[config.mk]
export PLATFORM = ihp-sg13g2
export DESIGN_NAME = battle_fsm_flat
export DESIGN_NICKNAME = d
export VERILOG_FILES = /design/src/rtl/battle_fsm_if.sv /design/src/rtl/battle_fsm.sv /design/src/flat_wrapper.sv
export SDC_FILE = /design/constraint.sdc
export NUM_CORES = 1
export LEC_CHECK = 0
export BUFFER_PORTS_ARGS = -buffer_cell sg13g2_buf_4
export CAP_MARGIN = 20
export CORE_MARGIN = 20
export CORE_UTILIZATION = 50
export CTS_CLUSTER_DIAMETER = 30
export DETAILED_ROUTE_END_ITERATION = 10
export PLACE_DENSITY = 0.85
export SLEW_MARGIN = 20
export SYNTH_ARGS = -nofsm -noshare
export SYNTH_HDL_FRONTEND = slang
export SYNTH_SLANG_ARGS = --single-unit
export TNS_END_PERCENT = 10
[constraint.sdc]
create_clock -name clk -period 1.47 [get_ports clk]
set_clock_uncertainty 0.05 [all_clocks]
set_input_delay 0.147 -clock clk [delete_from_list [all_inputs] [get_ports clk]]
set_output_delay 0.147 -clock clk [all_outputs]
set_load 0.05 [all_outputs]
[src/rtl/battle_fsm_if.sv]
`default_nettype none
// ---------------------------------------------------------------------------
// battle_fsm_if : event inputs and control outputs of the battle sequencer
// Rev 1.0
// ---------------------------------------------------------------------------
interface battle_fsm_if #(
  parameter int HP_W = 8
);
  logic            tick;
  logic [3:0]      key;
  logic            is_death;
  logic            dmg_valid;
  logic [HP_W-1:0] dmg_amount;
  logic            heal;
  logic            atk_pass;
  logic [HP_W-1:0] atk_dmg;

  logic [7:0]      state;
  logic [15:0]     player_instr;
  logic            is_move;
  logic            start_dmg;
  logic [HP_W-1:0] mon_hp;
  logic [3:0]      sel;
  logic            atk_start;
  logic            atk_reset;
  logic            atk_button;
  logic            win;

  modport master (
    output tick, key, is_death, dmg_valid, dmg_amount, heal, atk_pass, atk_dmg,
    input  state, player_instr, is_move, start_dmg, mon_hp, sel,
           atk_start, atk_reset, atk_button, win
  );

  modport slave (
    input  tick, key, is_death, dmg_valid, dmg_amount, heal, atk_pass, atk_dmg,
    output state, player_instr, is_move, start_dmg, mon_hp, sel,
           atk_start, atk_reset, atk_button, win
  );
endinterface
`default_nettype wire

[src/rtl/battle_fsm.sv]
`default_nettype none
// ---------------------------------------------------------------------------
// battle_fsm : MENU/DODGE/ACTION/ATTACK/WIN sequencer with tick-based timeouts
// Rev 1.0
// ---------------------------------------------------------------------------
module battle_fsm #(
  parameter int HP_W         = 8,
  parameter int MON_HP_MAX   = 100,
  parameter int DODGE_TICKS  = 7,
  parameter int ACTION_TICKS = 7,
  parameter int ATTACK_TICKS = 3,
  parameter int NUM_ACTIONS  = 4,
  parameter int HEAL_AMT     = 10
) (
  input  logic        clk,
  input  logic        reset,
  battle_fsm_if.slave bus
);

  localparam logic [3:0] PAGE_MENU   = 4'h1;
  localparam logic [3:0] PAGE_WIN    = 4'h2;
  localparam logic [3:0] PAGE_DODGE  = 4'h9;
  localparam logic [3:0] PAGE_ATTACK = 4'hA;
  localparam logic [3:0] PAGE_ACTION = 4'hB;

  localparam logic [3:0] KEY_W     = 4'd1;
  localparam logic [3:0] KEY_A     = 4'd2;
  localparam logic [3:0] KEY_D     = 4'd4;
  localparam logic [3:0] KEY_SPACE = 4'd8;

  localparam logic [3:0] OP_HPY = 4'h1;
  localparam logic [3:0] OP_DPY = 4'h2;
  localparam logic [3:0] OP_MOV = 4'h5;

  localparam logic [7:0]      DODGE_LIM  = 8'(DODGE_TICKS);
  localparam logic [7:0]      ACTION_LIM = 8'(ACTION_TICKS);
  localparam logic [7:0]      ATTACK_LIM = 8'(ATTACK_TICKS);
  localparam logic [3:0]      SEL_LAST   = 4'(NUM_ACTIONS - 1);
  localparam logic [7:0]      HEAL_ARG   = 8'(HEAL_AMT);
  localparam logic [HP_W-1:0] HP_LOAD    = HP_W'(MON_HP_MAX);

  logic [3:0]      page_q, page_d;
  logic [3:0]      sub_q, sub_d;
  logic [3:0]      key_q;
  logic [3:0]      sel_q, sel_d;
  logic [7:0]      tick_cnt_q, tick_cnt_d;
  logic [HP_W-1:0] mon_hp_q, mon_hp_d;
  logic [15:0]     player_instr_q, player_instr_d;
  logic            is_move_q, is_move_d;
  logic            start_dmg_q, start_dmg_d;
  logic            atk_start_q, atk_start_d;
  logic            atk_reset_q, atk_reset_d;
  logic            atk_button_q, atk_button_d;
  logic            win_q, win_d;

  logic            press;
  logic            space_press;
  logic            a_press;
  logic            d_press;
  logic            timeout;
  logic            stopped_d;
  logic [HP_W-1:0] hp_after_atk;

  // Edge-detected key: a held key counts only on the cycle it first appears
  assign press       = (bus.key != 4'd0) && (bus.key != key_q);
  assign space_press = press && (bus.key == KEY_SPACE);
  assign a_press     = press && (bus.key == KEY_A);
  assign d_press     = press && (bus.key == KEY_D);

  assign hp_after_atk = (bus.atk_dmg >= mon_hp_q) ? '0 : (mon_hp_q - bus.atk_dmg);

  always_comb begin
    timeout = 1'b0;
    case (page_q)
      PAGE_DODGE:  timeout = (tick_cnt_q >= DODGE_LIM);
      PAGE_ACTION: timeout = (tick_cnt_q >= ACTION_LIM);
      PAGE_ATTACK: timeout = (tick_cnt_q >= ATTACK_LIM);
      default:     timeout = 1'b0;
    endcase
  end

  // State register
  always_ff @(posedge clk or posedge reset) begin
    if (reset) begin
      page_q         <= PAGE_MENU;
      sub_q          <= 4'h0;
      key_q          <= 4'h0;
      sel_q          <= 4'h0;
      tick_cnt_q     <= 8'h00;
      mon_hp_q       <= '0;
      player_instr_q <= 16'h0000;
      is_move_q      <= 1'b0;
      start_dmg_q    <= 1'b0;
      atk_start_q    <= 1'b0;
      atk_reset_q    <= 1'b1;
      atk_button_q   <= 1'b0;
      win_q          <= 1'b0;
    end else begin
      page_q         <= page_d;
      sub_q          <= sub_d;
      key_q          <= bus.key;
      sel_q          <= sel_d;
      tick_cnt_q     <= tick_cnt_d;
      mon_hp_q       <= mon_hp_d;
      player_instr_q <= player_instr_d;
      is_move_q      <= is_move_d;
      start_dmg_q    <= start_dmg_d;
      atk_start_q    <= atk_start_d;
      atk_reset_q    <= atk_reset_d;
      atk_button_q   <= atk_button_d;
      win_q          <= win_d;
    end
  end

  // Next-page logic
  always_comb begin
    page_d = page_q;
    case (page_q)
      PAGE_MENU: begin
        if (space_press) page_d = PAGE_DODGE;
      end
      PAGE_DODGE: begin
        if (bus.is_death)  page_d = PAGE_MENU;
        else if (timeout)  page_d = PAGE_ACTION;
      end
      PAGE_ACTION: begin
        if (timeout)          page_d = PAGE_DODGE;
        else if (space_press) page_d = (sel_q == 4'h0) ? PAGE_ATTACK : PAGE_DODGE;
      end
      PAGE_ATTACK: begin
        if (bus.atk_pass) page_d = (hp_after_atk == '0) ? PAGE_WIN : PAGE_DODGE;
        else if (timeout) page_d = PAGE_DODGE;
      end
      PAGE_WIN: begin
        if (space_press) page_d = PAGE_MENU;
      end
      default: page_d = PAGE_MENU;
    endcase
  end

  // Registered-output logic
  always_comb begin
    sel_d          = sel_q;
    mon_hp_d       = mon_hp_q;
    player_instr_d = player_instr_q;
    is_move_d      = 1'b0;
    start_dmg_d    = 1'b0;
    atk_button_d   = 1'b0;
    atk_start_d    = atk_start_q;
    atk_reset_d    = atk_reset_q;
    stopped_d      = sub_q[0];

    case (page_q)
      PAGE_MENU: begin
        if (space_press) begin
          mon_hp_d = HP_LOAD;
          sel_d    = 4'h0;
        end
      end
      PAGE_DODGE: begin
        if (bus.is_death) begin
          sel_d = sel_q;
        end else if (timeout) begin
          sel_d = 4'h0;
        end else if (bus.dmg_valid) begin
          player_instr_d = bus.heal ? {OP_HPY, HEAL_ARG, 4'h0}
                                    : {OP_DPY, 8'(bus.dmg_amount), 4'h0};
          start_dmg_d    = 1'b1;
        end else if ((bus.key >= KEY_W) && (bus.key <= KEY_D)) begin
          player_instr_d = {OP_MOV, 4'h0, bus.key - 4'd1, 4'h0};
          is_move_d      = 1'b1;
        end else begin
          player_instr_d = 16'h0000;
        end
      end
      PAGE_ACTION: begin
        if (timeout) begin
          sel_d = sel_q;
        end else if (space_press) begin
          if (sel_q == 4'h0) begin
            atk_start_d = 1'b1;
            atk_reset_d = 1'b0;
            stopped_d   = 1'b0;
          end
        end else if (a_press) begin
          sel_d = (sel_q == 4'h0) ? SEL_LAST : (sel_q - 4'd1);
        end else if (d_press) begin
          sel_d = (sel_q == SEL_LAST) ? 4'h0 : (sel_q + 4'd1);
        end
      end
      PAGE_ATTACK: begin
        if (bus.atk_pass) begin
          mon_hp_d = hp_after_atk;
        end else if (timeout) begin
          mon_hp_d = mon_hp_q;
        end else if (space_press && !sub_q[0]) begin
          atk_button_d = 1'b1;
          stopped_d    = 1'b1;
        end
      end
      default: begin
        sel_d = sel_q;
      end
    endcase

    // The attack bar is parked whenever ATTACK is left, whatever the cause
    if ((page_q == PAGE_ATTACK) && (page_d != PAGE_ATTACK)) begin
      atk_start_d = 1'b0;
      atk_reset_d = 1'b1;
    end

    win_d = (page_d == PAGE_WIN);

    if (page_d != page_q)
      tick_cnt_d = 8'h00;
    else if (bus.tick && (tick_cnt_q != 8'hFF))
      tick_cnt_d = tick_cnt_q + 8'h01;
    else
      tick_cnt_d = tick_cnt_q;

    case (page_d)
      PAGE_ACTION: sub_d = sel_d;
      PAGE_ATTACK: sub_d = {3'b000, (page_q == PAGE_ATTACK) ? stopped_d : 1'b0};
      default:     sub_d = 4'h0;
    endcase
  end

  assign bus.state        = {page_q, sub_q};
  assign bus.player_instr = player_instr_q;
  assign bus.is_move      = is_move_q;
  assign bus.start_dmg    = start_dmg_q;
  assign bus.mon_hp       = mon_hp_q;
  assign bus.sel          = sel_q;
  assign bus.atk_start    = atk_start_q;
  assign bus.atk_reset    = atk_reset_q;
  assign bus.atk_button   = atk_button_q;
  assign bus.win          = win_q;

endmodule
`default_nettype wire
[src/flat_wrapper.sv]
// flat-port wrapper written by rule: the top's interface ports become plain ports
module battle_fsm_flat 
#(
  parameter int HP_W         = 8,
  parameter int MON_HP_MAX   = 100,
  parameter int DODGE_TICKS  = 7,
  parameter int ACTION_TICKS = 7,
  parameter int ATTACK_TICKS = 3,
  parameter int NUM_ACTIONS  = 4,
  parameter int HEAL_AMT     = 10
)
  (clk, reset, bus_tick, bus_key, bus_is_death, bus_dmg_valid, bus_dmg_amount, bus_heal, bus_atk_pass, bus_atk_dmg, bus_state, bus_player_instr, bus_is_move, bus_start_dmg, bus_mon_hp, bus_sel, bus_atk_start, bus_atk_reset, bus_atk_button, bus_win);
  battle_fsm_if #(.HP_W(HP_W)) bus_i ();
  input  logic clk;
  input  logic reset;
  input wire logic [$bits(bus_i.tick)-1:0] bus_tick;
  input wire logic [$bits(bus_i.key)-1:0] bus_key;
  input wire logic [$bits(bus_i.is_death)-1:0] bus_is_death;
  input wire logic [$bits(bus_i.dmg_valid)-1:0] bus_dmg_valid;
  input wire logic [$bits(bus_i.dmg_amount)-1:0] bus_dmg_amount;
  input wire logic [$bits(bus_i.heal)-1:0] bus_heal;
  input wire logic [$bits(bus_i.atk_pass)-1:0] bus_atk_pass;
  input wire logic [$bits(bus_i.atk_dmg)-1:0] bus_atk_dmg;
  output wire logic [$bits(bus_i.state)-1:0] bus_state;
  output wire logic [$bits(bus_i.player_instr)-1:0] bus_player_instr;
  output wire logic [$bits(bus_i.is_move)-1:0] bus_is_move;
  output wire logic [$bits(bus_i.start_dmg)-1:0] bus_start_dmg;
  output wire logic [$bits(bus_i.mon_hp)-1:0] bus_mon_hp;
  output wire logic [$bits(bus_i.sel)-1:0] bus_sel;
  output wire logic [$bits(bus_i.atk_start)-1:0] bus_atk_start;
  output wire logic [$bits(bus_i.atk_reset)-1:0] bus_atk_reset;
  output wire logic [$bits(bus_i.atk_button)-1:0] bus_atk_button;
  output wire logic [$bits(bus_i.win)-1:0] bus_win;
  assign bus_i.tick = bus_tick;
  assign bus_i.key = bus_key;
  assign bus_i.is_death = bus_is_death;
  assign bus_i.dmg_valid = bus_dmg_valid;
  assign bus_i.dmg_amount = bus_dmg_amount;
  assign bus_i.heal = bus_heal;
  assign bus_i.atk_pass = bus_atk_pass;
  assign bus_i.atk_dmg = bus_atk_dmg;
  assign bus_state = bus_i.state;
  assign bus_player_instr = bus_i.player_instr;
  assign bus_is_move = bus_i.is_move;
  assign bus_start_dmg = bus_i.start_dmg;
  assign bus_mon_hp = bus_i.mon_hp;
  assign bus_sel = bus_i.sel;
  assign bus_atk_start = bus_i.atk_start;
  assign bus_atk_reset = bus_i.atk_reset;
  assign bus_atk_button = bus_i.atk_button;
  assign bus_win = bus_i.win;
  battle_fsm #(.HP_W(HP_W), .MON_HP_MAX(MON_HP_MAX), .DODGE_TICKS(DODGE_TICKS), .ACTION_TICKS(ACTION_TICKS), .ATTACK_TICKS(ATTACK_TICKS), .NUM_ACTIONS(NUM_ACTIONS), .HEAL_AMT(HEAL_AMT)) u_core (.clk(clk), .reset(reset), .bus(bus_i));
endmodule
# After elaboration in Yosys (flattened, before gate mapping)
# Index checks and enable logic that the tools add are counted.
# word_totals
register_bits	54
output_inout_bits	42
word_cells	129
# op_classes
n_addsub	5
n_lt_le_gt_ge	5
n_eq_ne	22
n_mux	59
n_bitwise	2
reduce_logical	22
# ops
operator	n
$mux 4	18
$mux 8	5
$mux 1	27
$eq 4x4->1 const B	6
$pmux 4 s5	1
$eq 4x2->1 const B	4
$mux 16	1
$pmux 8 s2	1
$mux 15	1
$mux 14	1
$pmux 4 s3	1
$reduce_bool 2->1	5
$reduce_and 3->1	3
$add 8x1->8 const B	1
$ge 8x2->1 const B	1
$ge 8x3->1 const B	1
$ge 8x8->1	1
$logic_and 1x1->1	8
$logic_not 8->1	1
$ne 4x4->1	2
$ne 8x8->1 const B	1
$pmux 4 s2	1
$sub 4x1->4 const B	2
$sub 8x8->8	1
18 further kinds	21

# Longest topological paths before layout
# logic_depth
ltp_word	10
mapped_depth	10
mapped_depth_nobuf	7

# Least setup slack after synthesis
# Ideal clock, no wire load.
# synth_timing
kind	reg-to-reg
start	register u_core.page_q[3]
end	register u_core.mon_hp_q[7], in the netlist u_core.bus.mon_hp[7]
setup_ns	0.130
arrival_ns	1.394
required_ns	1.290
path_slack_ns	-0.104
stages_incl_launch_ff	9
synth_period_minus_slack_ns	1.574
path_cell_list	dfrbpq_1 inv_1 nor3_1 nand2_1 a21oi_1 nand2_1 buf_1 or4_1 o21ai_1
# synth_between
elab_chain_cells	3
word_cells_on_any_way	7
# synth_lines
element	line	rtl
start, declared	battle_fsm.sv:42	logic [3:0] page_q, page_d;
start signal, assigned	battle_fsm.sv:99	page_q <= page_d;
$eq 4x1->1 / $eq 4x4->1 (equally long branches)	battle_fsm.sv:153	case (page_q)
$ne 2x1->1 (no source line), or another cell as far along	n/a	
$reduce_and 3->1 (no source line)	n/a	
end signal, assigned	battle_fsm.sv:104	mon_hp_q <= mon_hp_d;
end, declared	battle_fsm.sv:47	logic [HP_W-1:0] mon_hp_q, mon_hp_d;
# Parallel ways exist; a longest one is shown, timed or not.
# A chain may end at the register's enable or synchronous reset.

# Worst setup path in the final report
# layout_timing
start	register u_core.mon_hp_q[0], in the netlist u_core.bus.mon_hp[0]
end	register u_core.tick_cnt_q[3]
# layout_between
elab_chain_cells	8
word_cells_on_any_way	10
# layout_lines
element	line	rtl
$sub 8x8->8 / $ge 8x8->1 (equally long branches)	battle_fsm.sv:70	assign hp_after_atk = (bus.atk_dmg >= mon_hp_q) ? '0 : (mon_hp_q - bus.atk_dmg);
$mux 8 (*)	battle_fsm.sv:70	
$logic_not 8->1 (*)	battle_fsm.sv:131	if (bus.atk_pass) page_d = (hp_after_atk == '0) ? PAGE_WIN : PAGE_DODGE;
$mux 4 (*) (2 in a row)	battle_fsm.sv:131	
$pmux 4 s5 (*)	battle_fsm.sv:118	case (page_q)
$ne 4x4->1 (*)	battle_fsm.sv:214	if (page_d != page_q)
$mux 8 / $reduce_bool 2->1 (equally long branches)	n/a	
end signal, assigned	battle_fsm.sv:103	tick_cnt_q <= tick_cnt_d;
end, declared	battle_fsm.sv:46	logic [7:0] tick_cnt_q, tick_cnt_d;
# Every way passes the cells marked *; elsewhere a longest branch is shown, timed or not.

==> flow_summary.yaml <==
floorplan:
  std_cell_rows: 26
  nWellTaps: 0
  start_util_pct: 52.52
  io_pins: 69
  die_area_um2: 20440
  die_y_um: 143.0
  core_area_um2: 10100
  die-width_um: 143.0
setup_path:
  required_ns: 1.54
  crit_fanout: 8
  slowest_stage: "o21ai_1"
  crit_arrival_ns: 1.55
  endpoint_kind: "register"
  crit_chain: "nand2b_1, and2_2, a221oi_1, o21ai_1, buf_1, a21oi_1, o21ai_1, buf_4, nor2_1"
  critPathMaxStageDelay_ns: 0.27
  startpoint_type: "register"
  crit_type: "register to register"
  path_common_cell: "o21ai_1"
placed_design:
  gp_congestion: 0.5522
  io_buffers: 62
  dp_hpwl_mm: 8.888
  postPlaceCellArea_um2: 6450
  pre_cts_ws_ns: -0.07147
  dpl.cell_count: 441
layout:
  multiInputGateArea_um2: 2762
  area_growth_pct: 29.47
  finalInstanceArea_um2: 6864
  fin_util_pct: 67.99
  instances_no_fill: 472
  seqCellArea_um2: 2370
  drive_gt1_share_pct: 23.94
  filler_cell_count: 495
  nNetsFinal: 494
  antenna_cells: 0
pwr:
  ir_worst_vdd_mv: 4.793
  power_density_nw_per_um2: 485.6
  p_total_mw: 3.333
  leakage_nw: 248.5
grt:
  grt_pass1_wl_mm: 17.81
  grt_overflow: 0
  grt_pass1_vias: 2922
  grt_max_degree: 9
  antenna_found_initial: 0
  grtUsageTotal_pct: 7.644
route:
  wl_mm: 11.46
  drt_iter0_markers: 298
  routed-via-count: 2917
  firstDrtPassIters: 4
  drc_errors: 0
  via_per_inst: 6.180
  wire_per_inst_um: 24.28
  ant_nets: 0
cts:
  cts-htree-levels: 3
  clk_pin_slew_worst_paths_ns: 0.05
  clk_latency_ns: 0.23
  cts_buffer_depth: 2
  cts_buffers: 9
  tritoncts: "built"
  cts_num_sinks: 48
  cts_root_buf: "buf_4"
yosys:
  ys_ff_latch: 48
  ys_seq_area_share_pct: 44.35
  ys_types: 32
  avgSynthCellArea_um2: 15.15
  yosysWarnings: 1
  synth_flop_cell: "dfrbpq_1"
  synthCells: 350
  synth_area_um2: 5302
timing:
  drv_fanout: 0
  min_period_over_period_pct: 101.1
  fmax_mhz: 673.0
  period_minus_slack_ns: 1.486
  rsz0062_at_grt: "true"
  fin_hold_ws_ns: 0.02846
  setup_violations: 9
  tightest_slew_ns: 0.3108
  fin_tns_setup_ns: -0.1024
  maxSlewHeadroom_pct: 87.60
  setup_slack_ns: -0.01599
  hold_violations: 0
  drv_slew: 0
status:
  violations: "negative setup slack"
  status: "complete, but fails checks"
run:
  timing.max_cap.violations: 0
worst_hold_path:
  hp-class: "input port to register"
[logic make-up after synthesis]
| kind of cell | after synthesis | synth area share, % |
|---|---|---|
| other | 1 | 0.1369 |
| buffers and inverters | 34 | 4.449 |
| DFF | 48 | 44.35 |
| xor gates and xnor gates | 23 | 6.297 |
| AOI/OAI and AO/OA | 80 | 15.74 |
| muxes | 3 | 1.027 |
| and+or+nand+nor | 161 | 27.99 |
[cell usage in the layout (no fill, tap or decap), drive strengths merged]
master and count:
a21o 15, nand2b 17, nor4 10, nand3 11, nand4 12, or3 4
nor2 18, and4 1, dfrbpq 48, xnor2 17, nand2 44, tielo 6
buf 127, nor3 9, a21oi 24, xor2 6, inv 20, mux2 3
a22oi 2, dlygate4sd3 4, and3 9, or4 4, nor2b 9, and2 10
a221oi 8, nand3b 3, o21ai 31
[flip-flops by register name, summed over array words and instances, names as in the netlist]
| name | count |
|---|---|
| u_core.bus.player_instr | 11 |
| u_core.bus.mon_hp | 8 |
| u_core.tick_cnt_q | 8 |
| u_core.bus.sel | 4 |
| u_core.key_q | 4 |
| u_core.sub_q | 4 |
| u_core.page_q | 3 |
| u_core.bus.atk_button | 1 |
| u_core.bus.atk_reset | 1 |
| u_core.bus.atk_start | 1 |
| u_core.bus.is_move | 1 |
| u_core.bus.start_dmg | 1 |
| u_core.bus.win | 1 |
[synthesized netlist by cell type, types with 11 or more instances]
library cell  instances  area [um^2]
a21o_1               14        177.8
a21oi_1              23        208.7
nand4_1              12        130.6
nand2b_1             17        154.2
nor2_1               18        130.6
nand2_1              44        319.3
inv_1                20        108.9
xnor2_1              17        246.8
o21ai_1              31        281.2
buf_1                11        79.83
nand3_1              11        99.79
dfrbpq_1             48         2351
[critical path: cells and delay by family, from the launching register on]
kind,cells,cell delay [ns]
DFF,1,0.21
buffers and inverters,2,0.30
AOI/OAI and AO/OA,4,0.53
and+or+nand+nor,3,0.28
[final timing paths]
check                                             from                     endpoint  slack [ns]  cells after the start
max in group asynchronous                        reset            u_core.bus.sel[3]        0.82                      4
min in group asynchronous                        reset         u_core.bus.mon_hp[0]        0.25                      2
max                               u_core.bus.mon_hp[0]         u_core.tick_cnt_q[3]       -0.02                      9
max reg2reg                       u_core.bus.mon_hp[0]         u_core.tick_cnt_q[3]       -0.02                      9
min reg2reg                u_core.bus.player_instr[11]  u_core.bus.player_instr[11]        0.24                      2
min                                  bus_dmg_amount[7]  u_core.bus.player_instr[11]        0.03                      3
[layer usage]
layer	GRT usage [%]	up-vias	wire length (um)	part of all wire, %
Metal1	-	1497	-	-
Metal2	19.84	1323	5969	52
Metal3	11.64	92	4932	43
Metal4	0.09261	5	511	4.5
Metal5	0	-	45	0.39
[timing repair]
action,in CTS,in global routing
pin swaps,3,16
resized for setup,2,22
endpoints found under the setup margin,17,37
setup buffers,1,10
hold buffers,4,0
gates cloned,0,0
endpoints found under the hold margin,4,0
[where the power goes]
part           switching (mW)  internal, mW  total (mW)
Combinational           0.433         0.303       0.736
Clock                   0.291         0.279       0.569
Sequential             0.0801          1.95        2.03
Total                   0.803          2.53        3.33
[layout make-up]
| type | count | area share [%] |
|---|---|---|
| multi-input combinational | 267 | 40.23 |
| tie | 6 | 0.6344 |
| clock buffer | 16 | 2.643 |
| inverter | 20 | 1.665 |
| timing repair buffer | 115 | 20.30 |
| sequential | 48 | 34.52 |
Power figures use the tool's default switching activity.
